==> config.mk <==
export PLATFORM = asap7
export DESIGN_NAME = matrix_rx_loader
export DESIGN_NICKNAME = d
export VERILOG_FILES = /design/src/rtl/matrix_rx_loader.sv
export SDC_FILE = /design/constraint.sdc
export NUM_CORES = 1
export LEC_CHECK = 0
export BUFFER_PORTS_ARGS = -buffer_cell BUFx2_ASAP7_75t_R
export CORE_MARGIN = 3
export CORE_UTILIZATION = 66
export CORNER = BC
export CTS_BUF_LIST = BUFx8_ASAP7_75t_R
export DETAILED_ROUTE_END_ITERATION = 10
export PLACE_DENSITY = 0.95
export SETUP_SLACK_MARGIN = 5.0
export SLEW_MARGIN = 10
export SYNTH_ARGS = -nofsm -noshare
export SYNTH_HDL_FRONTEND = slang
export SYNTH_SLANG_ARGS = --single-unit
==> constraint.sdc <==
# times in ps, capacitances in fF
create_clock -name clk -period 600 [get_ports clk]
set_input_delay 120 -clock clk [delete_from_list [all_inputs] [get_ports clk]]
set_output_delay 120 -clock clk [all_outputs]
set_load 0.5 [all_outputs]
==> src/rtl/matrix_rx_loader.sv <==
// matrix_rx_loader
//   Parses a UART byte stream into the matrix multiplier's operand buffers.
//   The stream is a size byte N, then N*N elements of A, then N*N elements of B,
//   both row-major. After the last B element it pulses mm_start and then waits
//   for mm_done. A load is abandoned on a bad size byte or when the gap between
//   bytes grows too long.
//
// Ports
//   clk       system clock
//   rst       asynchronous reset, active-high
//   rx_data   received byte
//   rx_valid  one-cycle strobe qualifying rx_data
//   mm_done   one-cycle pulse, multiplier finished
//   a_we      A buffer write enable (one cycle per element)
//   b_we      B buffer write enable (one cycle per element)
//   wr_addr   buffer address, row*MAX_N + col
//   wr_data   element value
//   mat_n     latched matrix dimension N
//   mm_start  one-cycle start pulse to the multiplier
//   busy      high whenever a load or multiply is in progress
//   err       one-cycle pulse: bad size, timeout, or byte received while waiting
module matrix_rx_loader #(
  parameter int unsigned MAX_N       = 4,
  parameter int unsigned DW          = 8,
  parameter int unsigned AW          = 4,
  parameter int unsigned NW          = 3,
  parameter int unsigned TIMEOUT_CYC = 2000000
) (
  input  logic          clk,
  input  logic          rst,
  input  logic [DW-1:0] rx_data,
  input  logic          rx_valid,
  input  logic          mm_done,
  output logic          a_we,
  output logic          b_we,
  output logic [AW-1:0] wr_addr,
  output logic [DW-1:0] wr_data,
  output logic [NW-1:0] mat_n,
  output logic          mm_start,
  output logic          busy,
  output logic          err
);

  localparam int unsigned TW = $clog2(TIMEOUT_CYC + 1);

  typedef enum logic [2:0] {
    StIdle,
    StLoadA,
    StLoadB,
    StStart,
    StWaitMm
  } state_e;

  state_e        state_q, state_d;
  logic [NW-1:0] row_q, row_d;
  logic [NW-1:0] col_q, col_d;
  logic [TW-1:0] tcnt_q, tcnt_d;
  logic          a_we_q, a_we_d;
  logic          b_we_q, b_we_d;
  logic [AW-1:0] wr_addr_q, wr_addr_d;
  logic [DW-1:0] wr_data_q, wr_data_d;
  logic [NW-1:0] mat_n_q, mat_n_d;
  logic          mm_start_q, mm_start_d;
  logic          err_q, err_d;

  logic          size_ok;
  logic          last_col;
  logic          last_row;
  logic [AW-1:0] elem_addr;
  logic [TW-1:0] tcnt_inc;
  logic          timeout;

  assign size_ok   = (rx_data != '0) && (rx_data <= DW'(MAX_N));
  assign last_col  = (col_q == NW'(mat_n_q - NW'(1)));
  assign last_row  = (row_q == NW'(mat_n_q - NW'(1)));
  assign elem_addr = AW'(AW'(row_q) * AW'(MAX_N) + AW'(col_q));
  assign tcnt_inc  = TW'(tcnt_q + TW'(1));
  // Fires on the edge where the idle count would reach TIMEOUT_CYC-1.
  assign timeout   = (tcnt_inc == TW'(TIMEOUT_CYC - 1));

  always_comb begin
    state_d    = state_q;
    row_d      = row_q;
    col_d      = col_q;
    tcnt_d     = tcnt_q;
    a_we_d     = 1'b0;
    b_we_d     = 1'b0;
    wr_addr_d  = wr_addr_q;
    wr_data_d  = wr_data_q;
    mat_n_d    = mat_n_q;
    mm_start_d = 1'b0;
    err_d      = 1'b0;

    case (state_q)
      StIdle: begin
        tcnt_d = '0;
        if (rx_valid) begin
          if (size_ok) begin
            mat_n_d = rx_data[NW-1:0];
            row_d   = '0;
            col_d   = '0;
            state_d = StLoadA;
          end else begin
            err_d = 1'b1;
          end
        end
      end

      StLoadA, StLoadB: begin
        // A byte arriving on the timeout edge takes priority.
        if (rx_valid) begin
          tcnt_d    = '0;
          wr_data_d = rx_data;
          wr_addr_d = elem_addr;
          a_we_d    = (state_q == StLoadA);
          b_we_d    = (state_q == StLoadB);
          if (last_col) begin
            col_d = '0;
            if (last_row) begin
              row_d   = '0;
              state_d = (state_q == StLoadA) ? StLoadB : StStart;
            end else begin
              row_d = NW'(row_q + NW'(1));
            end
          end else begin
            col_d = NW'(col_q + NW'(1));
          end
        end else if (timeout) begin
          err_d   = 1'b1;
          tcnt_d  = '0;
          state_d = StIdle;
        end else begin
          tcnt_d = tcnt_inc;
        end
      end

      // Registered pulse lands one cycle after the final b_we.
      StStart: begin
        tcnt_d     = '0;
        mm_start_d = 1'b1;
        state_d    = StWaitMm;
      end

      StWaitMm: begin
        if (rx_valid) begin
          err_d = 1'b1;
        end
        if (mm_done) begin
          state_d = StIdle;
        end
      end

      default: begin
        state_d = StIdle;
      end
    endcase
  end

  always_ff @(posedge clk or posedge rst) begin
    if (rst) begin
      state_q    <= StIdle;
      row_q      <= '0;
      col_q      <= '0;
      tcnt_q     <= '0;
      a_we_q     <= 1'b0;
      b_we_q     <= 1'b0;
      wr_addr_q  <= '0;
      wr_data_q  <= '0;
      mat_n_q    <= '0;
      mm_start_q <= 1'b0;
      err_q      <= 1'b0;
    end else begin
      state_q    <= state_d;
      row_q      <= row_d;
      col_q      <= col_d;
      tcnt_q     <= tcnt_d;
      a_we_q     <= a_we_d;
      b_we_q     <= b_we_d;
      wr_addr_q  <= wr_addr_d;
      wr_data_q  <= wr_data_d;
      mat_n_q    <= mat_n_d;
      mm_start_q <= mm_start_d;
      err_q      <= err_d;
    end
  end

  assign a_we     = a_we_q;
  assign b_we     = b_we_q;
  assign wr_addr  = wr_addr_q;
  assign wr_data  = wr_data_q;
  assign mat_n    = mat_n_q;
  assign mm_start = mm_start_q;
  assign err      = err_q;
  assign busy     = (state_q != StIdle);

endmodule

==> impl_metrics.py, run 1 <==
metrics = {
    "die": {
        "die_x_um": 14.3,
        "initial_core_util_pct": 70.0,
        "die_area_um2": 203,
        "core_area_um2": 64.3,
        "ios": 32,
        "fp.dieH_um": 14.3,
        "std_cell_rows": 29,
    },
    "placed_design": {
        "io_buffers": 31,
        "placed_area_um2": 49.2,
        "hpwl_um": 661,
        "gp_congestion": 0.575,
    },
    "clock_network": {
        "cts_inserted_buffers": 5,
        "h-tree-depth": 2,
        "post-cts-setup-buffers": 0,
        "postCtsHoldBufs": 0,
        "tritoncts": "built",
        "ctsResizeCount": 0,
        "clk_pin_slew_ps": 14,
        "cts.sinks": 49,
        "clock-root-buffer": "BUFx8",
        "cts_max_path_buffers": 2,
        "clk_latency_ps": 38,
    },
    "global_routing": {
        "grt_usage_pct": 4.96,
        "grt_pass1_wl_um": 1380,
        "grt_pass1_vias": 2857,
        "overflow": 0,
        "grt_max_degree": 50,
    },
    "worst_setup_path": {
        "crit_required_ps": 480,
        "slowest_stage": "DFFASRHQNx1",
        "cp_num_buf_inv": 2,
        "cp-start-kind": "flop",
        "critPathMaxStageDelay_ps": 104,
        "path_class": "reg -> out",
        "crit_family": "flip-flops",
        "crit_path_end_kind": "primary output",
        "critical_path.cell_chain": "AND3x1 > INVx1 > BUFx2",
        "crit_arrival_ps": 217,
        "crit_fanout": 24,
    },
    "logic_synthesis": {
        "syn_area_um2": 45.0,
        "syn_inst": 314,
        "synth-seq-area-share_pct": 41.3,
        "ys_types": 40,
        "synth_async_sr_flop_share_pct": 100,
        "ys_ff_latch": 49,
        "synth_warnings": 1,
        "ys.flop_type": "DFFASRHQNx1",
        "avgSynthCellArea_um2": 0.143,
    },
    "detailed_routing": {
        "drt_iter0_drc": 119,
        "drc": 0,
        "dr.pass1.iters": 4,
        "wl_um": 839,
        "wl_per_cell_um": 1.90,
        "vias": 3173,
        "antenna_left": 0,
        "vias_per_cell": 7.20,
    },
    "final_layout": {
        "syn_to_final_growth_pct": 11.8,
        "final_util_pct": 78.2,
        "n_antenna_cell": 0,
        "finalNetCount": 394,
        "regArea_um2": 18.6,
        "fillerInstances": 296,
        "fin_area_um2": 50.3,
        "final_layout_size_suffix_gt1_share_pct": 30.8,
        "multi_input_area_um2": 22.9,
    },
    "timing": {
        "setup_tns_ps": 0,
        "finClkSkew_ps": 2.37,
        "fmax_mhz": 2960,
        "rsz0062_at_grt": "false",
        "worst_slew_pin_slew_ps": 155,
        "fin_crit_sh_pct": 56.2,
        "layout_min_cycle_time_ps": 337,
        "hold_viol": 0,
        "slew_headroom_pct": 51.5,
        "finalSetupViolCount": 0,
        "maxSlewViolCount": 0,
    },
    "power_and_ir_drop": {
        "ir_drop_uv": 3060,
        "p_leak_nw": 24.9,
        "powerDensity_nw_per_um2": 10500,
    },
    "hold_path": {
        "hold_path_class": "reg -> reg",
    },
    "run_status": {
        "outcome": "complete, no violations",
    },
    "job": {
        "drv_cap": 0,
    },
}
-- routing by layer --
layer | track usage, % | routed length, um | up-vias
M7 | 0 | 0 | -
M1 | - | - | 1179
M5 | 1.00 | 20 | 0
M4 | 2.08 | 122 | 28
M3 | 9.68 | 401 | 264
M2 | 11.3 | 295 | 1702
M6 | 0 | 0 | 0
-- worst paths after layout --
kind	startpoint	end	slack (ps)	cells past startpoint
worst max register to register	tcnt_q[5]	tcnt_q[3]	283	7
min in group asynchronous	rst	tcnt_q[9]	111	3
worst max-delay path	state_q[2]	busy	263	3
worst min register to register	tcnt_q[18]	tcnt_q[18]	44	1
worst min-delay path	tcnt_q[18]	tcnt_q[18]	44	1
max in group asynchronous	rst	mat_n[1]	458	3
-- sequential cells by signal, indices dropped and copies added (netlist names) --
signal	cells
tcnt_q	21
wr_data	8
wr_addr	4
col_q	3
mat_n	3
row_q	3
state_q	3
a_we	1
b_we	1
err	1
mm_start	1
-- cells by family after synthesis --
family | Yosys count | share of synthesized area (%)
compound gates | 79 | 21.0
xor+xnor | 16 | 5.71
buf+inv | 55 | 7.72
flops | 49 | 41.3
other cells | 1 | 0.0973
simple gates | 114 | 24.2
-- cell type report --
| type | instances | area share, % |
|---|---|---|
| sequential | 49 | 36.9 |
| multi-input combinational | 209 | 45.5 |
| timing repair buffer | 32 | 4.67 |
| tie | 49 | 4.26 |
| clock inverter | 3 | 0.406 |
| clock buffer | 5 | 1.74 |
| inverter | 36 | 3.13 |
| tap | 58 | 3.36 |
-- per-stage QoR --
step / worst slack [ps] / total power [mW] / cells / hold slack, ps
finish: 263 / 0.528 / 441 / 44.3
global route: 256 / 0.546 / 441 / 46.3
CTS: 264 / 0.528 / 441 / 44.2
detailed placement: 285 / 0.448 / 433 / 43.3
global placement: 291 / 0.442 / 433 / 43.4
floorplan: 320 / 0.415 / 362 / 39.6
-- report_power, final --
part / total (mW) / internal, mW / switching (mW) / leakage [nW]
combinational: 0.263 / 0.136 / 0.127 / 18.8
sequential: 0.184 / 0.144 / 0.0402 / 5.29
clock: 0.0814 / 0.0401 / 0.0412 / 0.892
-- cell usage after synthesis, types with 3 or more instances --
master       number  area [um2]
DFFASRHQNx1      49        18.6
INVx1            36        1.57
OA21x2           17        1.74
AND2x2           16        1.40
OR3x1            16        1.40
AO21x1           15        1.31
AND3x1           14        1.22
NAND2x1          14        1.22
OR2x2            12        1.05
OAI21x1          11        1.28
OAI22x1          11        1.60
BUFx2            10       0.729
NOR2x1           10       0.875
OR4x1            10        1.02
XNOR2x2           8        1.28
XOR2x2            8        1.28
OA211x2           6       0.700
OR5x1             6       0.700
AND4x1            5       0.510
AOI21x1           5       0.583
BUFx3             4       0.350
AO32x1            3       0.350
BUFx6f            3       0.437
NOR3x1            3       0.481
-- cells in the final DEF (no fill, tap or decap), types with 10 or more instances in the layout --
cell	count
OAI21x1	11
BUFx2	31
OAI22x1	11
NOR2x1	10
AND3x1	14
AND2x2	16
OA21x2	17
INVx1	36
OR3x1	16
OR2x2	12
TIEHIx1	49
OR4x1	10
NAND2x1	14
AO21x1	15
DFFASRHQNx1	49
(Power assumes the default switching activity.)
==> run 2: changes to the inputs <==
--- a/config.mk
+++ b/config.mk
@@ -5,13 +5,14 @@
 export SDC_FILE = /design/constraint.sdc
 export NUM_CORES = 1
 export LEC_CHECK = 0
+export ABC_AREA = 1
 export BUFFER_PORTS_ARGS = -buffer_cell BUFx2_ASAP7_75t_R
 export CORE_MARGIN = 3
-export CORE_UTILIZATION = 66
+export CORE_UTILIZATION = 62
 export CORNER = BC
 export CTS_BUF_LIST = BUFx8_ASAP7_75t_R
 export DETAILED_ROUTE_END_ITERATION = 10
-export PLACE_DENSITY = 0.95
+export PLACE_DENSITY = 0.93
 export SETUP_SLACK_MARGIN = 5.0
 export SLEW_MARGIN = 10
 export SYNTH_ARGS = -nofsm -noshare
==> constraint.sdc (replaced) <==
# times in ps, capacitances in fF
create_clock -name clk -period 320 [get_ports clk]
set_input_delay 64 -clock clk [delete_from_list [all_inputs] [get_ports clk]]
set_output_delay 64 -clock clk [all_outputs]
set_load 0.5 [all_outputs]
==> run 2 against run 1 <==
Net effect: register-to-register slack worse by 260 ps; sequential share of layout area is 4.2 points lower; critical path depth is 8 higher; highest routed layer unchanged.
==> impl_metrics.py, run 2 <==
metrics = {
    "final_layout": {
        "multi_input_area_um2": 27.1,
        "final_common_cell": "INVx1",
        "fillerInstances": 383,
        "regMostFlops": "tcnt_q",
        "syn_to_final_growth_pct": 13.6,
        "finalNetCount": 477,
        "largest_reg_flops": 21,
        "regArea_um2": 18.6,
        "final_cell_mix": "INVx1 (70), NOR2x1 (62), DFFASRHQNx1 (49), TIEHIx1 (49), NAND2x1 (41)",
        "final_layout_size_suffix_gt1_share_pct": 21.9,
        "n_antenna_cell": 0,
        "fin_area_um2": 56.7,
    },
    "timing": {
        "fin_crit_sh_pct": 92.7,
        "rsz0062_at_grt": "false",
        "finalSetupViolCount": 0,
        "hold_viol": 0,
        "setup_tns_ps": 0,
        "slew_headroom_pct": 72.7,
        "finClkSkew_ps": 3.16,
        "worst_slew_pin_slew_ps": 87.2,
        "maxSlewViolCount": 0,
        "fin_ws_ps": 23.4,
        "layout_min_cycle_time_ps": 297,
        "fmax_mhz": 3370,
    },
    "logic_synthesis": {
        "yosysMostFrequentCell": "INVx1",
        "syn_inst": 386,
        "avgSynthCellArea_um2": 0.129,
        "synth.top_cell.area_share_pct": 37.2,
        "synth_top_area_cell": "DFFASRHQNx1",
        "synth-seq-area-share_pct": 37.2,
        "ys_ff_latch": 49,
        "synth_async_sr_flop_share_pct": 100,
        "syn_area_um2": 49.9,
        "ys_types": 30,
        "synth.area.top_cells": "DFFASRHQNx1 (37%), NOR2x1 (11%), NAND2x1 (7.2%)",
        "synth_common_cells": "INVx1 (69), NOR2x1 (62), DFFASRHQNx1 (49), NAND2x1 (41), AO21x1 (31)",
        "ys.flop_type": "DFFASRHQNx1",
        "synth_warnings": 1,
    },
    "clock_network": {
        "postCtsHoldBufs": 0,
        "cts_max_path_buffers": 2,
        "cts_inserted_buffers": 5,
        "clk_pin_slew_ps": 16,
        "tritoncts": "built",
        "clk_latency_ps": 38,
        "cts.sinks": 49,
        "ctsResizeCount": 0,
        "post-cts-setup-buffers": 0,
        "h-tree-depth": 2,
        "clock-root-buffer": "BUFx8",
    },
    "global_routing": {
        "grt_pass1_wl_um": 1460,
        "grt_pass1_vias": 3034,
        "grt_max_degree": 50,
        "grt_usage_pct": 4.86,
        "overflow": 0,
    },
    "hold_path": {
        "hp-start": "rx_data[7]",
        "hold_path_class": "in -> reg",
        "whs_path_depth": 2,
        "hold_end": "wr_data[7]",
    },
    "die": {
        "core_area_um2": 77.0,
        "std_cell_rows": 32,
        "initial_core_util_pct": 64.8,
        "die_x_um": 15.0,
        "fp.dieH_um": 15.0,
        "die_area_um2": 224,
        "ios": 32,
    },
    "worst_setup_path": {
        "critPathMaxStageDelay_ps": 61,
        "r2r_cells": 11,
        "crit_required_ps": 345,
        "slowest_stage": "DFFASRHQNx1",
        "critical_path.cell_chain": "NOR2x2 > NAND2x2 > NOR2x2 > NAND2x1 > XOR2x1 > NOR3x1 > NAND2x1 > NOR2x1 > AOI21x1 > NOR2x2 > NOR2x1",
        "cp-startpoint": "tcnt_q[0]",
        "cp-start-kind": "flop",
        "critPathMostFrequentCell": "NOR2x2",
        "worstReg2RegStart": "tcnt_q[0]",
        "rrSetupSlack_ps": 23,
        "cp_num_buf_inv": 0,
        "crit_path_end_kind": "flop",
        "crit_family": "simple AND/OR/NAND/NOR gates",
        "path_class": "reg -> reg",
        "worstReg2RegEnd": "tcnt_q[3]",
        "crit_fanout": 8,
        "crit_arrival_ps": 322,
    },
    "placed_design": {
        "hpwl_um": 716,
        "dp_slack_ps": 28.1,
        "placed_area_um2": 55.6,
        "io_buffers": 31,
        "gp_congestion": 0.589,
    },
    "power_and_ir_drop": {
        "finalPower_mw": 0.946,
        "ir_drop_uv": 5570,
        "powerDensity_nw_per_um2": 16700,
        "p_leak_nw": 27.6,
    },
    "detailed_routing": {
        "wl_um": 893,
        "vias_per_cell": 6.28,
        "dr.pass1.iters": 4,
        "antenna_left": 0,
        "drt_iter0_drc": 45,
        "vias": 3329,
        "wl_per_cell_um": 1.68,
        "drc": 0,
    },
    "job": {
        "drv_cap": 0,
    },
    "run_status": {
        "outcome": "complete, no violations",
    },
}
## run 2: changes by cell type after synthesis, sizes merged, moves of 6 or more
cell,previous run,this run
BUF,19,12
NOR2,10,67
AOI21,5,12
OA211,6,0
XOR2,8,21
OR3,18,0
OR2,14,2
NAND2,14,45
INV,36,71
AO21,15,31
OR4,12,0
OA21,17,4
## run 2: layout make-up
cell class,count,area share (%)
clock inverter,3,0.386
timing repair buffer,36,4.86
multi-input combinational,253,47.8
clock buffer,5,1.54
tap,64,3.29
sequential,49,32.8
tie,49,3.78
inverter,71,5.53
## run 2: power by group
group          internal [mW]  switching (mW)
registers              0.251          0.0524
clock network         0.0757          0.0805
logic                  0.238           0.249
total                  0.564           0.382
## run 2: worst max path at each step
stage,end,slack (ps),depth (start not counted)
5_1_grt,tcnt_q[3],16,12
4_1_cts,tcnt_q[3],26,12
3_5_place_dp,tcnt_q[3],28,12
6_report,tcnt_q[3],23,11
2_1_floorplan,tcnt_q[11],49,11
3_3_place_gp,tcnt_q[2],34,12
## run 2: kinds of logic (layout without fill, tap and decap cells)
logic type             Yosys count  in the layout  share of synthesized area, %
AND/OR/NAND/NOR                155            155                          30.3
buffers and inverters           83            115                          8.36
AO/OA/AOI/OAI                   74             74                          16.3
flip-flops                      49             49                          37.2
XOR/XNOR                        24             24                          7.75
other                            1             49                        0.0877
## run 2: routing by layer
layer / vias to the layer above / wire (um) / track usage, %
M1: 1297 / - / -
M2: 1808 / 325 / 10.4
M3: 187 / 454 / 10.1
M4: 37 / 68 / 1.25
M5: 0 / 44 / 1.74
M6: 0 / 0 / 0
M7: - / 0 / 0
## run 2: through the flow
stage / util (%) / cells / hold slack [ps]
after global routing: 73.6 / 530 / 37.6
after detailed placement: 72.2 / 522 / 42.7
after CTS: 73.6 / 530 / 38.7
after floorplan: - / 434 / 40.1
final: 73.6 / 530 / 37.9
after global placement: 72.2 / 522 / 41.8
## run 2: worst register-to-register path, stage delays in order (launching register included)
cell	delay [ps]
DFFASRHQNx1	61
NOR2x2	23
NAND2x2	30
NOR2x2	23
NAND2x1	25
XOR2x1	26
NOR3x1	13
NAND2x1	13
NOR2x1	10
AOI21x1	31
NOR2x2	20
NOR2x1	10
